File: config.mk
export PLATFORM = ihp-sg13g2
export DESIGN_NAME = ddr_test_sequencer
export DESIGN_NICKNAME = d
export VERILOG_FILES = /design/src/rtl/ddr_test_sequencer.sv
export SDC_FILE = /design/constraint.sdc
export NUM_CORES = 1
export LEC_CHECK = 0
export BUFFER_PORTS_ARGS = -buffer_cell sg13g2_buf_2
export CAP_MARGIN = 25
export CORE_MARGIN = 17
export CORE_UTILIZATION = 48
export CTS_BUF_LIST = sg13g2_buf_4 sg13g2_buf_8
export DETAILED_ROUTE_END_ITERATION = 8
export PLACE_DENSITY = 0.77
export SYNTH_ARGS = -nofsm -noshare
export SYNTH_HDL_FRONTEND = slang
export SYNTH_SLANG_ARGS = --single-unit
File: constraint.sdc
create_clock -name clk_x1 -period 2 [get_ports clk_x1]
set_input_delay 0.1 -clock clk_x1 [delete_from_list [all_inputs] [get_ports clk_x1]]
set_output_delay 0.1 -clock clk_x1 [all_outputs]
set_load 0.01 [all_outputs]
File: src/rtl/ddr_test_sequencer.sv
`default_nettype none
// ============================================================================
// Module   : ddr_test_sequencer
// Purpose  : Traffic generator / checker for a DDR3 controller user (app_*)
//            interface. After calibration it writes an address-derived
//            pattern over a region, reads it back and checks it in order,
//            then repeats (LOOP=1) or stops in DONE (LOOP=0).
// Ports    : clk_x1, rst_n (sync, active-low)     - user clock / reset
//            init_calib_complete                  - controller calibrated
//            app_rdy / app_wdf_rdy                - command / data accept
//            app_rd_data_valid / app_rd_data      - read return
//            app_en, app_cmd, app_addr            - command channel
//            app_wdf_wren, app_wdf_end, app_wdf_data - write data channel
//            init_calib_complete_d, error, error_cnt, pass_cnt,
//            test_done, led                       - status
//            timeout                              - only with the macro
// Options  : DDR_TEST_TIMEOUT_EN adds a 32-bit inactivity watchdog with
//            limit TIMEOUT_CYC and a sticky 'timeout' output.
// Revision : 1.0 - initial release
// ============================================================================
module ddr_test_sequencer #(
    parameter int          ADDR_WIDTH  = 29,
    parameter int          DATA_WIDTH  = 256,
    parameter int unsigned START_ADDR  = 0,
    parameter int unsigned ADDR_STEP   = 8,
    parameter int unsigned TEST_LEN    = 1024,
    parameter int          LOOP        = 1,
    parameter int unsigned TIMEOUT_CYC = 65535
) (
    input  logic                  clk_x1,
    input  logic                  rst_n,
    input  logic                  init_calib_complete,
    input  logic                  app_rdy,
    input  logic                  app_wdf_rdy,
    input  logic                  app_rd_data_valid,
    input  logic [DATA_WIDTH-1:0] app_rd_data,
    output logic                  app_en,
    output logic [2:0]            app_cmd,
    output logic [ADDR_WIDTH-1:0] app_addr,
    output logic                  app_wdf_wren,
    output logic                  app_wdf_end,
    output logic [DATA_WIDTH-1:0] app_wdf_data,
    output logic                  init_calib_complete_d,
    output logic                  error,
    output logic [15:0]           error_cnt,
    output logic [15:0]           pass_cnt,
    output logic                  test_done,
`ifdef DDR_TEST_TIMEOUT_EN
    output logic                  timeout,
`endif
    output logic                  led
);

    localparam int                  c_LANES = DATA_WIDTH / 32;
    localparam int                  c_CNT_W = 25;   // holds TEST_LEN up to 2^24
    localparam logic [c_CNT_W-1:0]  c_LEN   = c_CNT_W'(TEST_LEN);
    localparam logic [c_CNT_W-1:0]  c_LAST  = c_CNT_W'(TEST_LEN - 1);
    localparam logic [ADDR_WIDTH-1:0] c_START = ADDR_WIDTH'(START_ADDR);
    localparam logic [ADDR_WIDTH-1:0] c_STEP  = ADDR_WIDTH'(ADDR_STEP);
    localparam logic [2:0]          c_CMD_WR = 3'b000;
    localparam logic [2:0]          c_CMD_RD = 3'b001;

    typedef enum logic [2:0] {
        S_IDLE    = 3'd0,
        S_WRITE   = 3'd1,
        S_READ    = 3'd2,
        S_WAIT_RD = 3'd3,
        S_DONE    = 3'd4
    } state_t;

    state_t r_state, w_state_next;

    logic                  r_app_en, r_app_wdf_wren, r_init_d, r_error, r_test_done, r_led;
    logic [2:0]            r_app_cmd;
    logic [ADDR_WIDTH-1:0] r_app_addr;
    logic [DATA_WIDTH-1:0] r_app_wdf_data;
    logic [15:0]           r_error_cnt, r_pass_cnt;
    logic [c_CNT_W-1:0]    r_cmd_cnt, r_wd_cnt, r_rd_cnt;

    logic w_cmd_acc, w_wd_acc, w_cmd_fin, w_wd_fin, w_active, w_rd_phase;
    logic w_mismatch, w_cal_lost, w_pass_done, w_inv_next, w_enter_wr, w_enter_rd;
    logic w_timeout_hit;

    // Lane k of burst i is {i[23:0], k[7:0]}; odd passes use the inverse.
    function automatic logic [DATA_WIDTH-1:0] f_pattern(input logic [23:0] idx,
                                                        input logic        inv);
        logic [DATA_WIDTH-1:0] v;
        v = '0;
        for (int k = 0; k < c_LANES; k++) begin
            v[k*32 +: 32] = {idx, 8'(k)};
        end
        return inv ? ~v : v;
    endfunction

    assign w_cmd_acc  = r_app_en & app_rdy;
    assign w_wd_acc   = r_app_wdf_wren & app_wdf_rdy;
    // A stream is finished once it has deasserted or its last beat goes now.
    assign w_cmd_fin  = ~r_app_en | (w_cmd_acc & (r_cmd_cnt == c_LAST));
    assign w_wd_fin   = ~r_app_wdf_wren | (w_wd_acc & (r_wd_cnt == c_LAST));
    assign w_active   = (r_state == S_WRITE) | (r_state == S_READ) | (r_state == S_WAIT_RD);
    assign w_rd_phase = (r_state == S_READ) | (r_state == S_WAIT_RD);
    assign w_cal_lost = w_active & ~r_init_d;
    // Returns outside the read phase are stray and always count as errors.
    assign w_mismatch = app_rd_data_valid &
                        (~w_rd_phase |
                         (app_rd_data != f_pattern(r_rd_cnt[23:0], r_pass_cnt[0])));
    assign w_pass_done = (r_state == S_WAIT_RD) & (r_rd_cnt == c_LEN);
    // The first write beat of a new pass must already use the new polarity.
    assign w_inv_next  = r_pass_cnt[0] ^ w_pass_done;
    assign w_enter_wr  = (w_state_next == S_WRITE) & (r_state != S_WRITE);
    assign w_enter_rd  = (w_state_next == S_READ) & (r_state == S_WRITE);

`ifdef DDR_TEST_TIMEOUT_EN
    logic [31:0] r_wdog;
    logic        r_timeout;
    logic        w_activity;

    assign w_activity    = w_cmd_acc | w_wd_acc | app_rd_data_valid;
    assign w_timeout_hit = w_active & ~w_activity & (r_wdog == 32'(TIMEOUT_CYC - 1));
    assign timeout       = r_timeout;

    always_ff @(posedge clk_x1) begin
        if (!rst_n) begin
            r_wdog    <= '0;
            r_timeout <= 1'b0;
        end else begin
            if (w_active && !w_activity) begin
                r_wdog <= r_wdog + 32'd1;
            end else begin
                r_wdog <= '0;
            end
            if (w_timeout_hit) begin
                r_timeout <= 1'b1;
            end
        end
    end
`else
    assign w_timeout_hit = 1'b0;
`endif

    always_ff @(posedge clk_x1) begin
        if (!rst_n) begin
            r_state <= S_IDLE;
        end else begin
            r_state <= w_state_next;
        end
    end

    always_comb begin
        w_state_next = r_state;
        case (r_state)
            S_IDLE:    if (r_init_d) w_state_next = S_WRITE;
            S_WRITE:   if (w_cmd_fin && w_wd_fin) w_state_next = S_READ;
            S_READ:    if (w_cmd_acc && (r_cmd_cnt == c_LAST)) w_state_next = S_WAIT_RD;
            S_WAIT_RD: if (w_pass_done) w_state_next = (LOOP != 0) ? S_WRITE : S_DONE;
            S_DONE:    w_state_next = S_DONE;
            default:   w_state_next = S_IDLE;
        endcase
        if (w_cal_lost)    w_state_next = S_IDLE;
        if (w_timeout_hit) w_state_next = S_DONE;
    end

    always_ff @(posedge clk_x1) begin
        if (!rst_n) begin
            r_app_en       <= 1'b0;
            r_app_cmd      <= 3'b000;
            r_app_addr     <= '0;
            r_app_wdf_wren <= 1'b0;
            r_app_wdf_data <= '0;
            r_init_d       <= 1'b0;
            r_error        <= 1'b0;
            r_error_cnt    <= '0;
            r_pass_cnt     <= '0;
            r_test_done    <= 1'b0;
            r_led          <= 1'b0;
            r_cmd_cnt      <= '0;
            r_wd_cnt       <= '0;
            r_rd_cnt       <= '0;
        end else begin
            r_init_d    <= init_calib_complete;
            r_test_done <= (w_state_next == S_DONE);

            if (w_rd_phase && app_rd_data_valid) begin
                r_rd_cnt <= r_rd_cnt + 1'b1;
            end

            if (w_enter_wr) begin
                r_app_en       <= 1'b1;
                r_app_cmd      <= c_CMD_WR;
                r_app_addr     <= c_START;
                r_app_wdf_wren <= 1'b1;
                r_app_wdf_data <= f_pattern(24'd0, w_inv_next);
                r_cmd_cnt      <= '0;
                r_wd_cnt       <= '0;
                r_rd_cnt       <= '0;
            end else if (w_enter_rd) begin
                r_app_en       <= 1'b1;
                r_app_cmd      <= c_CMD_RD;
                r_app_addr     <= c_START;
                r_app_wdf_wren <= 1'b0;
                r_cmd_cnt      <= '0;
            end else if ((w_state_next == S_IDLE) || (w_state_next == S_DONE)) begin
                r_app_en       <= 1'b0;
                r_app_wdf_wren <= 1'b0;
            end else begin
                // Command and data streams advance independently.
                if (w_cmd_acc) begin
                    r_cmd_cnt <= r_cmd_cnt + 1'b1;
                    if (r_cmd_cnt == c_LAST) begin
                        r_app_en <= 1'b0;
                    end else begin
                        r_app_addr <= r_app_addr + c_STEP;
                    end
                end
                if (w_wd_acc) begin
                    r_wd_cnt <= r_wd_cnt + 1'b1;
                    if (r_wd_cnt == c_LAST) begin
                        r_app_wdf_wren <= 1'b0;
                    end else begin
                        r_app_wdf_data <= f_pattern(r_wd_cnt[23:0] + 24'd1, r_pass_cnt[0]);
                    end
                end
            end

            if (w_mismatch || w_timeout_hit) begin
                r_error <= 1'b1;
                if (r_error_cnt != 16'hFFFF) begin
                    r_error_cnt <= r_error_cnt + 16'd1;
                end
            end

            if (w_pass_done) begin
                r_pass_cnt <= r_pass_cnt + 16'd1;
                if (!r_error) begin
                    r_led <= ~r_led;
                end
            end
            if (r_error) begin
                r_led <= 1'b0;
            end
        end
    end

    assign app_en                = r_app_en;
    assign app_cmd               = r_app_cmd;
    assign app_addr              = r_app_addr;
    assign app_wdf_wren          = r_app_wdf_wren;
    assign app_wdf_end           = r_app_wdf_wren;
    assign app_wdf_data          = r_app_wdf_data;
    assign init_calib_complete_d = r_init_d;
    assign error                 = r_error;
    assign error_cnt             = r_error_cnt;
    assign pass_cnt              = r_pass_cnt;
    assign test_done             = r_test_done;
    assign led                   = r_led;

endmodule
`default_nettype wire

# Word level (Yosys, flattened, before mapping)
# Cells that the tools add are included.
# word_totals
ff_bits	402
latch_bits	0
ram_bits	0
romBits	0
input_bits	262
output_inout_bits	327
wordCells	110
mem_count	0
# classes
n_addsub	7
multipliers	0
n_div	0
order_cmp	0
eq_ne	16
shifts	0
n_mux	24
bitwise	27
reduce_logical	21
# op_table
cell	count
256-bit 2-to-1 mux	8
256-bit NOT	2
256-bit inequality test	1
25-bit by 1-bit adder with 25-bit output (second input constant)	3
25-bit by 10-bit == test with 1-bit output (second input constant)	2
16-bit by 1-bit adder with 16-bit output (second input constant)	2
29-bit by 4-bit adder with 29-bit output (second input constant)	1
25-bit by 11-bit == test with 1-bit output (second input constant)	1
24-bit by 1-bit adder with 24-bit output (second input constant)	1
16-bit inequality test (second input constant)	1
4-bit nonzero test	4
3-bit 2-to-1 mux	5
3-bit one-hot mux with 5 select lines	1
1-bit 2-to-1 mux	10
1-bit AND	9
3-bit by 2-bit == test with 1-bit output (second input constant)	3
1-bit NOT	9
2-bit AND reduction	4
3-bit by 1-bit == test with 1-bit output (second input constant)	2
3-bit == test (second input constant)	2
3-bit zero test	2
2-bit inequality test (second input constant)	3
1-bit OR	6
3-bit AND reduction	2
8 further kinds	11

# Longest topological paths before layout
# Gate-level depths: netlist of the first run.
# logic_depth
depth_word	12
depth_mapped	16
ltp_nobuf	9

# Worst setup path after synthesis of the first run
# No wires, ideal clock.
# synth_path
path_kind	reg-to-reg
from	register r_rd_cnt[14]
to	register r_pass_cnt[15] (netlist: pass_cnt[15])
setup_ps	120
arrival_time_ps	1852
required_time_ps	1880
path_slack_ps	28
path_stages_with_launch	14
n_path_buf	4
period_less_slack_ps	1972
cell_sequence	dfrbpq_1 > buf_8 > nor4_2 > nand4_1 > nor4_2 > and4_1 > buf_2 > and4_1 > buf_8 > and4_1 > buf_8 > nand4_1 > xor2_1 > nor2_2
# synth_via
elab_chain_cells	2
# synth_lines
element	line_no	rtl
from (decl)	78	logic [c_CNT_W-1:0] r_cmd_cnt, r_wd_cnt, r_rd_cnt;
from (signal assigned)	184	r_rd_cnt <= r_rd_cnt + 1'b1;
25-bit by 11-bit == test with 1-bit output	107	assign w_pass_done = (r_state == S_WAIT_RD) & (r_rd_cnt == c_LEN);
1-bit AND	107	
to (signal assigned)	233	r_pass_cnt <= r_pass_cnt + 16'd1;
to (decl)	77	logic [15:0] r_error_cnt, r_pass_cnt;
# No other way between the ends.
# A chain may end at the register's enable or synchronous reset.

# Worst setup path in the final report of the first run
# layout_path
from	register r_pass_cnt[0] (netlist: pass_cnt[0])
to	register r_error_cnt[12] (netlist: error_cnt[12])
# layout_via
elab_chain_cells	5
# layout_lines
element	line_no	rtl
256-bit 2-to-1 mux	92	return inv ? ~v : v;
256-bit inequality test	106	(app_rd_data != f_pattern(r_rd_cnt[23:0], r_pass_cnt[0])));
1-bit OR	105	(~w_rd_phase |
1-bit AND	104	assign w_mismatch = app_rd_data_valid &
2-bit AND reduction (no source line)	-	
to (signal assigned)	228	r_error_cnt <= r_error_cnt + 16'd1;
to (decl)	77	
# No other way between the ends.

==> results of run 1 <==
-- how the worst max path moves through the flow --
stage	from	to	slack, ns	cells after the start
4_1_cts	r_rd_cnt[2]$_SDFFE_PP0P_	error_cnt[6]$_SDFFE_PN0P_	-0.15	15
2_1_floorplan	r_rd_cnt[14]$_SDFFE_PP0P_	pass_cnt[15]$_SDFFE_PN0P_	0.03	13
3_3_place_gp	r_rd_cnt[15]$_SDFFE_PP0P_	error_cnt[9]$_SDFFE_PN0P_	-0.25	12
6_report	pass_cnt[0]$_SDFFE_PN0P_	error_cnt[12]$_SDFFE_PN0P_	-0.19	13
5_1_grt	pass_cnt[0]$_SDFFE_PN0P_	error_cnt[12]$_SDFFE_PN0P_	-0.25	13
3_5_place_dp	pass_cnt[0]$_SDFFE_PN0P_	error_cnt[8]$_SDFFE_PN0P_	-0.29	13
-- power groups by stage --
stage / registers (mW) / logic [mW] / clock network (mW)
2_1_floorplan: 4.69 / 0.473 / 0
3_3_place_gp: 4.66 / 1.00 / 0
3_5_place_dp: 4.66 / 1.02 / 0
4_1_cts: 4.63 / 1.03 / 2.86
5_1_grt: 4.63 / 1.14 / 3.01
6_report: 4.63 / 1.06 / 2.81
-- metal layers --
metal   share of wire, %  up-vias  wire (um)
Metal2                46     7188      36790
Metal5               1.1        -        874
Metal1                 -     7757          -
Metal4               8.9       81       7080
Metal3                44      947      35010
-- through the flow --
stage	hold slack [ns]	setup TNS (ns)	std cells
CTS	0.02273	-1.600	2653
detailed placement	0.2778	-4.889	2585
floorplan	0.1913	0	2114
global placement	0.2780	-3.422	2585
finish	0.05130	-2.427	2682
global route	0.03419	-4.567	2682
-- flip-flops by register name, summed over array words and instances (netlist names) --
register / cells
error: 1
r_state: 3
r_wd_cnt: 25
app_wdf_data: 26
app_wdf_end: 1
app_en: 1
pass_cnt: 16
init_calib_complete_d: 1
app_cmd: 1
error_cnt: 16
r_cmd_cnt: 25
led: 1
r_rd_cnt: 25
app_addr: 26
-- cells in the mapped netlist --
master    number
buf_2         61
a21o_1         6
mux2_1        20
and2_1        47
a22oi_1       52
nor4_2         7
buf_8         13
xor2_1        85
nand3_1       73
nor2_2         2
nand2b_1      28
buf_16         1
dfrbpq_1     168
tielo          1
nor3_1        38
buf_1        318
nand2_1      124
nor3_2         1
nand4_1       82
nor4_1        46
o21ai_1       72
or4_1          9
nor2_1       213
nand3b_1       5
nor2b_1       43
or3_1         10
xnor2_1      133
and3_1        18
inv_1         73
a21oi_1       85
and4_1        28
mux4_1         1
a221oi_1      38
or2_1         22
tiehi          1
buf_4         19
-- placed cells by master, fill, tap and decap left out, types with 73 or more instances in the layout --
cell / count
tiehi: 168
buf_2: 653
xnor2_1: 133
nand2_1: 120
nand3_1: 73
a21oi_1: 82
nand4_1: 82
buf_1: 228
dfrbpq_1: 157
nor2_1: 212
inv_1: 78
buf_8: 78
xor2_1: 85
-- worst register-to-register path, delay by kind of cell (launching register included) --
kind | cells | stage delay, ns
buf+inv | 5 | 0.64
flops | 1 | 0.25
compound gates | 3 | 0.30
simple gates | 5 | 0.88
-- cell families after synthesis --
family,after synthesis
DFF,168
buffers and inverters,485
AOI/OAI and AO/OA,253
and+or+nand+nor,796
muxes,21
other,2
xor gates and xnor gates,218
-- area by class of cell --
class                      count  share of cell area, %
multi-input combinational   1288                  40.87
timing repair buffer         923                  25.76
sequential                   168                  24.78
tie                          173                  3.771
clock buffer                  49                  3.471
inverter                      73                  1.221
clock inverter                 8                 0.1308
-- what timing repair did --
| item | in CTS | in global routing |
|---|---|---|
| hold buffers | 1 | 0 |
| setup endpoints to repair | 63 | 134 |
| resized for setup | 35 | 54 |
| endpoints found under the hold margin | 1 | 0 |
| pin swaps | 22 | 41 |
| setup buffers | 10 | 29 |
==> flow_metrics.py, run 1 <==
metrics = {
    "cts": {
        "clock_latency_ns": 0.30,
        "cts-root-buf": "buf_8",
        "numCtsBuffers": 49,
        "htreeDepth": 5,
        "clkTransAtPathRegs_ns": 0.03,
        "ctsLongestPathBuffers": 3,
        "cts_tree": "done",
        "clkSinkCount": 168,
    },
    "floorplan": {
        "core_mm2": 0.05225,
        "ios": 589,
        "chipWidth_um": 264.8,
        "std_cell_rows": 60,
        "taps": 0,
        "die_area_mm2": 0.07014,
        "die_y_um": 264.8,
        "start_util_pct": 48.95,
    },
    "global_routing": {
        "grt_max_degree": 17,
        "gr-total-overflow": 0,
        "grt_usage_pct": 13.99,
        "grt_pass1_wl_um": 113400,
        "grt-busiest-layer": "Metal2",
        "metal3_usage_pct": 22.18,
        "use_metal2_pct": 33.25,
        "antenna_found_initial": 0,
        "grt_pass1_vias": 15209,
        "use_metal4_pct": 1.475,
    },
    "route": {
        "wire_per_inst_um": 29.74,
        "drt-total-wl_um": 79760,
        "drc": 0,
        "vias": 15973,
        "vias_per_cell": 5.956,
        "drt_iter0_markers": 1582,
        "drtPass1Iterations": 7,
        "postRouteAntennaNets": 0,
    },
    "synth": {
        "synthMuxAreaShare_pct": 1.568,
        "synth_top_area_share_pct": 32.18,
        "ys_top_cells_by_area": "dfrbpq_1 32%, buf_1 9.0%, xnor2_1 7.5%, nor2_1 6.0%, xor2_1 4.8%",
        "avgSynthCellArea_um2": 13.16,
        "synthCells": 1943,
        "synth_comb_area_leader": "simple AND/OR/NAND/NOR gates",
        "yosys.area_share.simple_pct": 28.40,
        "ys_ff_latch": 168,
        "synth-compound-area-share_pct": 10.23,
        "ys_types": 36,
        "ys.warnings.count": 1,
        "seq_area_frac_synth_pct": 32.18,
        "synth_xor_area_share_pct": 12.37,
        "synth_area_mm2": 0.02558,
        "yosys.area.top_type": "dfrbpq_1",
    },
    "hold_path": {
        "min_path_cells": 2,
        "min_to": "app_en$_SDFFE_PN0P_",
        "hp-start": "rst_n",
        "hold_path_class": "in -> reg",
    },
    "placed_design": {
        "pre_cts_slack_ns": -0.2926,
        "gp_congestion": 0.6417,
        "post_dp_cell_area_mm2": 0.03127,
        "dpl.hpwl_um": 67510,
        "io_buffers": 583,
    },
    "worst_setup_path": {
        "r2r-start": "pass_cnt[0]$_SDFFE_PN0P_",
        "reg2reg_depth": 13,
        "critPathSlowestCell": "dfrbpq_2",
        "reg2reg_setup_slack_ns": -0.19,
        "slowest_delay_ns": 0.25,
        "path_cells": "buf_8 -> buf_2 -> a221oi_1 -> nor2_1 -> nor4_1 -> nand4_1 -> buf_2 -> or4_1 -> nor4_2 -> buf_2 -> buf_2 -> o21ai_1 -> a21oi_1",
        "path_max_fanout": 8,
        "cp_top_family": "simple AND/OR/NAND/NOR gates",
        "crit_type": "reg -> reg",
        "required_ns": 2.17,
        "end_kind": "flip-flop",
        "cp-start-kind": "flip-flop",
        "worst-path-buf-inv": 5,
        "cp_common_cell": "buf_2",
        "rr_endpoint": "error_cnt[12]$_SDFFE_PN0P_",
        "cp.arrival_ns": 2.36,
    },
    "sta": {
        "period_share_pct": 109.7,
        "hold_violations": 0,
        "max_freq_ghz": 0.4557,
        "rsz0062_at_grt": "yes",
        "maxSlewViolCount": 0,
        "drv_fanout": 1,
        "tightest_slew_ns": 0.2675,
        "min_period_ns": 2.194,
        "setup_violations": 17,
        "slew_headroom_pct": 89.33,
        "finClkSkew_ns": 0.007408,
        "layout_setup_ws_ns": -0.1944,
    },
    "power": {
        "peakVddDrop_v": 0.007053,
        "seqPwrFrac_pct": 54.4,
        "powerDensity_mw_per_mm2": 255.2,
        "clockPowerShare_pct": 33.1,
        "power.internal_mw": 6.869,
        "power.total_mw": 8.499,
        "p_leak_nw": 1377,
        "switchingPower_mw": 1.628,
        "p_sw_share_pct": 19.16,
        "combPwrFrac_pct": 12.5,
    },
    "layout": {
        "multi_input_area_mm2": 0.01361,
        "syn_to_final_growth_pct": 30.18,
        "final_core_utilization_pct": 63.72,
        "antenna_cells": 0,
        "seq_area_mm2": 0.008250,
        "final_cell_area_mm2": 0.03330,
        "n_fill_cell": 2840,
        "fin_nets": 2938,
        "final_layout_size_suffix_gt1_share_pct": 29.57,
    },
    "outcome": {
        "violations": "fanout limit, setup timing",
        "status": "complete, but fails checks",
    },
    "flow_run": {
        "max_cap_violations": 0,
    },
}
(Power assumes the default switching activity.)
==> run 2: changes to the inputs <==
--- a/config.mk
+++ b/config.mk
@@ -9,7 +9,6 @@
 export CAP_MARGIN = 25
 export CORE_MARGIN = 17
 export CORE_UTILIZATION = 48
-export CTS_BUF_LIST = sg13g2_buf_4 sg13g2_buf_8
 export DETAILED_ROUTE_END_ITERATION = 8
 export PLACE_DENSITY = 0.77
 export SYNTH_ARGS = -nofsm -noshare
==> flow_metrics.py, run 2 (synthesized netlist as in run 1, its figures left out) <==
metrics = {
    "layout": {
        "final_layout_size_suffix_gt1_share_pct": 29.23,
        "n_fill_cell": 2836,
        "multi_input_area_mm2": 0.01359,
        "seq_area_mm2": 0.008248,
        "final_cell_mix": "647 x buf_2, 227 x buf_1, 211 x nor2_1, 168 x tiehi, 158 x dfrbpq_1",
        "syn_to_final_growth_pct": 31.03,
        "final_common_cell": "buf_2",
        "final_core_utilization_pct": 64.14,
        "antenna_cells": 0,
        "fin_cells": 2675,
        "fin_nets": 2931,
    },
    "worst_setup_path": {
        "crit_type": "reg -> reg",
        "end_kind": "flip-flop",
        "cp-start-kind": "flip-flop",
        "cp.arrival_ns": 2.47,
        "path_max_fanout": 7,
        "required_ns": 2.23,
    },
    "floorplan": {
        "std_cell_rows": 60,
        "die_y_um": 264.8,
        "core_mm2": 0.05225,
        "die_area_mm2": 0.07014,
        "ios": 589,
        "chipWidth_um": 264.8,
        "taps": 0,
        "start_util_pct": 48.95,
    },
    "outcome": {
        "status": "complete, but fails checks",
        "violations": "fanout limit, setup timing",
    },
    "route": {
        "drtPass1Iterations": 7,
        "drt_iter0_markers": 1408,
        "wire_per_inst_um": 29.72,
        "vias_per_cell": 5.945,
        "drc": 0,
        "postRouteAntennaNets": 0,
        "drt-total-wl_um": 79510,
        "vias": 15902,
    },
    "sta": {
        "period_share_pct": 111.9,
        "drv_fanout": 1,
        "setup_violations": 17,
        "hold_violations": 0,
        "finalSetupTns_ns": -3.158,
        "slew_headroom_pct": 89.27,
        "tightest_slew_ns": 0.2690,
        "layout_setup_ws_ns": -0.2378,
        "rsz0062_at_grt": "yes",
        "maxSlewViolCount": 0,
        "min_period_ns": 2.238,
        "holdWs_ns": 0.04593,
        "finClkSkew_ns": 0.02584,
        "max_freq_ghz": 0.4469,
    },
    "power": {
        "clockPowerShare_pct": 38.0,
        "p_sw_share_pct": 18.79,
        "peakVddDrop_v": 0.009608,
        "power.internal_mw": 7.447,
        "switchingPower_mw": 1.723,
        "powerDensity_mw_per_mm2": 273.7,
        "seqPwrFrac_pct": 50.4,
        "combPwrFrac_pct": 11.5,
        "p_leak_nw": 1368,
    },
    "placed_design": {
        "gp_congestion": 0.6417,
        "io_buffers": 583,
        "pre_cts_slack_ns": -0.2926,
        "dp.cells": 2585,
        "dpl.hpwl_um": 67510,
    },
    "global_routing": {
        "grt_usage_pct": 14.04,
        "grt_pass1_wl_um": 113800,
        "gr-total-overflow": 0,
        "grt_max_degree": 17,
        "antenna_found_initial": 0,
        "grt_pass1_vias": 15227,
    },
    "cts": {
        "ctsLongestPathBuffers": 3,
        "clock_latency_ns": 0.38,
        "cts-root-buf": "buf_8",
        "clkTransAtPathRegs_ns": 0.03,
        "htreeDepth": 5,
        "clkSinkCount": 168,
        "cts_tree": "done",
        "numCtsBuffers": 49,
    },
    "flow_run": {
        "max_cap_violations": 0,
    },
    "hold_path": {
        "hold_path_class": "in -> reg",
    },
}
-- run 2: changes by cell type in the layout (fill, tap and decap cells not counted), moves of 2 or more --
| cell | change |
|---|---|
| inv_2 | +2 |
| buf_4 | +2 |
| buf_8 | -18 |
| a21oi_1 | +2 |
| buf_2 | -6 |
| nand2_2 | -2 |
| nand2_1 | +2 |
| buf_16 | +15 |
| a21oi_2 | -2 |
-- run 2: per-stage QoR --
step / cell area, um^2 / power [mW]
floorplan: 26820 / 5.163
global placement: 31270 / 5.665
detailed placement: 31270 / 5.688
CTS: 33150 / 9.203
global route: 33510 / 9.466
finish: 33510 / 9.172
-- run 2: power groups by stage --
| stage | Clock (mW) | Combinational [mW] | Sequential (mW) |
|---|---|---|---|
| 2_1_floorplan | 0 | 0.473 | 4.69 |
| 3_3_place_gp | 0 | 1.00 | 4.66 |
| 3_5_place_dp | 0 | 1.02 | 4.66 |
| 4_1_cts | 3.54 | 1.03 | 4.63 |
| 5_1_grt | 3.70 | 1.14 | 4.63 |
| 6_report | 3.49 | 1.06 | 4.63 |
-- run 2: path summary, 6_finish.rpt --
kind	start	end	slack [ns]	cells past startpoint
max	pass_cnt[0]$_SDFFE_PN0P_	error_cnt[12]$_SDFFE_PN0P_	-0.24	12
min	app_rd_data_valid	error_cnt[10]$_SDFFE_PN0P_	0.05	4
max reg2reg	pass_cnt[0]$_SDFFE_PN0P_	error_cnt[12]$_SDFFE_PN0P_	-0.24	12
min reg2reg	app_cmd[0]$_SDFFE_PP0P_	app_cmd[0]$_SDFFE_PP0P_	0.31	2
-- run 2: area by class of cell --
cell class / count / share of cell area [%]
Clock buffer: 49 / 4.488
Clock inverter: 8 / 0.1299
Inverter: 73 / 1.207
Multi-Input combinational cell: 1288 / 40.55
Sequential cell: 168 / 24.61
Tie cell: 173 / 3.746
Timing Repair Buffer: 916 / 25.27
-- run 2: repair_timing --
action | 4_1_cts | 5_1_grt
hold endpoints to repair | 5 | 0
setup endpoints to repair | 59 | 136
pin swaps | 22 | 29
setup buffers | 9 | 23
resized for setup | 37 | 43
hold buffers | 2 | 0
-- run 2: critical path, cell delays in order (launching register included) --
cell and delay, ns:
dfrbpq_2 0.25, buf_1 0.12, xnor2_1 0.11, mux2_1 0.19
or4_1 0.21, a221oi_1 0.12, nand4_1 0.25, or4_1 0.24
nor4_2 0.20, buf_2 0.16, buf_2 0.10, o21ai_1 0.07
a21oi_1 0.08
-- run 2: layer usage --
metal,vias up,wire length (um),track usage [%]
Metal5,-,948,0.2616
Metal4,93,6926,1.420
Metal3,889,34880,22.21
Metal2,7181,36750,33.50
Metal1,7739,-,-
==> run 3: changes to the inputs <==
--- a/config.mk
+++ b/config.mk
@@ -7,7 +7,7 @@
 export LEC_CHECK = 0
 export BUFFER_PORTS_ARGS = -buffer_cell sg13g2_buf_2
 export CAP_MARGIN = 25
-export CORE_MARGIN = 17
+export CORE_MARGIN = 25
 export CORE_UTILIZATION = 48
 export DETAILED_ROUTE_END_ITERATION = 8
 export PLACE_DENSITY = 0.77
==> flow_metrics.py, run 3 (synthesized netlist as in run 1, its figures left out) <==
metrics = {
    "route": {
        "wl_metal2_um": 39800,
        "drc": 0,
        "vias_per_cell": 6.007,
        "wl_metal3_um": 38260,
        "vias": 16021,
        "wl_metal4_um": 7592,
        "drt-total-wl_um": 86430,
        "drtPass1Iterations": 6,
        "postRouteAntennaNets": 0,
        "wire_per_inst_um": 32.41,
        "drt_iter0_markers": 1487,
    },
    "outcome": {
        "violations": "fanout limit, setup timing",
        "status": "complete, but fails checks",
    },
    "sta": {
        "maxSlewViolCount": 0,
        "period_share_pct": 111.3,
        "holdWs_ns": 0.09062,
        "max_freq_ghz": 0.4493,
        "slew_headroom_pct": 88.67,
        "hold_violations": 0,
        "layout_setup_ws_ns": -0.2256,
        "setup_violations": 17,
        "tightest_slew_ns": 0.2840,
        "min_period_ns": 2.226,
        "finClkSkew_ns": 0.02009,
        "drv_fanout": 1,
        "rsz0062_at_grt": "yes",
    },
    "floorplan": {
        "core_mm2": 0.05225,
        "ios": 589,
        "start_util_pct": 48.95,
        "die_y_um": 280.8,
        "taps": 0,
        "chipWidth_um": 280.8,
        "die_area_mm2": 0.07887,
        "std_cell_rows": 60,
    },
    "worst_setup_path": {
        "worst-path-buf-inv": 6,
        "slowest_delay_ns": 0.27,
        "cp_top_family": "simple AND/OR/NAND/NOR gates",
        "crit_type": "reg -> reg",
        "path_cells": "buf_8 -> buf_16 -> buf_16 -> buf_1 -> a221oi_1 -> nand4_1 -> a22oi_1 -> nand4_1 -> or4_1 -> nor4_2 -> buf_2 -> buf_8 -> o21ai_1 -> a21oi_1",
        "critPathSlowestCell": "or4_1",
        "cp.arrival_ns": 2.46,
        "path_max_fanout": 8,
        "required_ns": 2.23,
        "cp-start-kind": "flip-flop",
        "end_kind": "flip-flop",
    },
    "placed_design": {
        "io_buffers": 583,
        "gp_congestion": 0.6961,
        "dpl.hpwl_um": 74450,
    },
    "layout": {
        "final_common_cell": "buf_2",
        "syn_to_final_growth_pct": 30.66,
        "final_core_utilization_pct": 63.95,
        "final_cell_mix": "631 x buf_2, 234 x buf_1, 210 x nor2_1, 168 x tiehi, 160 x dfrbpq_1",
        "fin_nets": 2923,
        "antenna_cells": 0,
        "final_layout_size_suffix_gt1_share_pct": 28.61,
    },
    "global_routing": {
        "grt_pass1_wl_um": 120800,
        "gr-total-overflow": 0,
        "antenna_found_initial": 0,
        "grt_usage_pct": 13.47,
        "grt_pass1_vias": 15221,
        "grt_max_degree": 17,
    },
    "power": {
        "seqPwrFrac_pct": 50.3,
        "peakVddDrop_v": 0.01474,
        "clockPowerShare_pct": 37.9,
        "powerDensity_mw_per_mm2": 275.2,
        "power.internal_mw": 7.443,
        "p_sw_share_pct": 19.06,
        "switchingPower_mw": 1.753,
        "p_leak_nw": 1377,
        "combPwrFrac_pct": 11.8,
    },
    "cts": {
        "cts-root-buf": "buf_8",
        "clock_latency_ns": 0.37,
        "htreeDepth": 5,
        "clkSinkCount": 168,
        "ctsLongestPathBuffers": 3,
        "numCtsBuffers": 49,
        "clkTransAtPathRegs_ns": 0.03,
        "cts_tree": "done",
    },
    "hold_path": {
        "hold_path_class": "in -> reg",
    },
    "flow_run": {
        "max_cap_violations": 0,
    },
}
-- run 3: cell type report --
type	instances	area [um^2]
Inverter	73	402.8
Sequential cell	168	8245
Clock inverter	8	43.55
Clock buffer	49	1504
Timing Repair Buffer	908	8392
Multi-Input combinational cell	1288	13580
Fill cell	2822	18840
Tie cell	173	1256
-- run 3: worst reg2reg max path, stage delays in order (launching register included) --
cell	delay, ns
dfrbpq_2	0.19
buf_8	0.09
buf_16	0.08
buf_16	0.08
buf_1	0.12
a221oi_1	0.18
nand4_1	0.16
a22oi_1	0.12
nand4_1	0.20
or4_1	0.27
nor4_2	0.20
buf_2	0.17
buf_8	0.09
o21ai_1	0.07
a21oi_1	0.07
-- run 3: per-stage QoR --
stage	cell area [um^2]	total power, mW	instances	setup slack, ns	setup TNS, ns
final	33420	9.197	2667	-0.2256	-3.214
after global routing	33420	9.478	2667	-0.3255	-5.159
after CTS	33090	9.218	2641	-0.1613	-1.931
after detailed placement	31240	5.709	2573	-0.1893	-2.599
after global placement	31240	5.687	2573	-0.1262	-1.282
after floorplan	26820	5.163	2114	0.02803	0
-- run 3: layer usage --
layer	share of wire (%)	GRT usage (%)
Metal5	0.90	0.2105
Metal4	8.8	1.634
Metal3	44	21.96
Metal2	46	31.12
-- run 3: final timing paths --
| path | start | to | slack, ns | depth (start not counted) |
|---|---|---|---|---|
| hold reg to reg | app_cmd[0]$_SDFFE_PP0P_ | app_cmd[0]$_SDFFE_PP0P_ | 0.29 | 2 |
| hold / removal | app_rd_data_valid | error_cnt[9]$_SDFFE_PN0P_ | 0.09 | 4 |
| setup / recovery | pass_cnt[0]$_SDFFE_PN0P_ | error_cnt[12]$_SDFFE_PN0P_ | -0.23 | 14 |
| setup reg to reg | pass_cnt[0]$_SDFFE_PN0P_ | error_cnt[12]$_SDFFE_PN0P_ | -0.23 | 14 |
-- run 3: power by group through the flow --
stage	Combinational (mW)	Clock, mW	Sequential (mW)
after floorplan	0.473	0	4.69
after global placement	1.02	0	4.66
after detailed placement	1.05	0	4.66
after CTS	1.05	3.54	4.62
after global routing	1.15	3.70	4.63
final	1.08	3.49	4.63
-- run 3: what timing repair did --
| item | in CTS | in global routing |
|---|---|---|
| endpoints found under the setup margin | 32 | 138 |
| pin swaps | 18 | 37 |
| setup buffers | 9 | 27 |
| hold buffers | 2 | 0 |
| resized for setup | 18 | 38 |
| hold endpoints to repair | 2 | 0 |
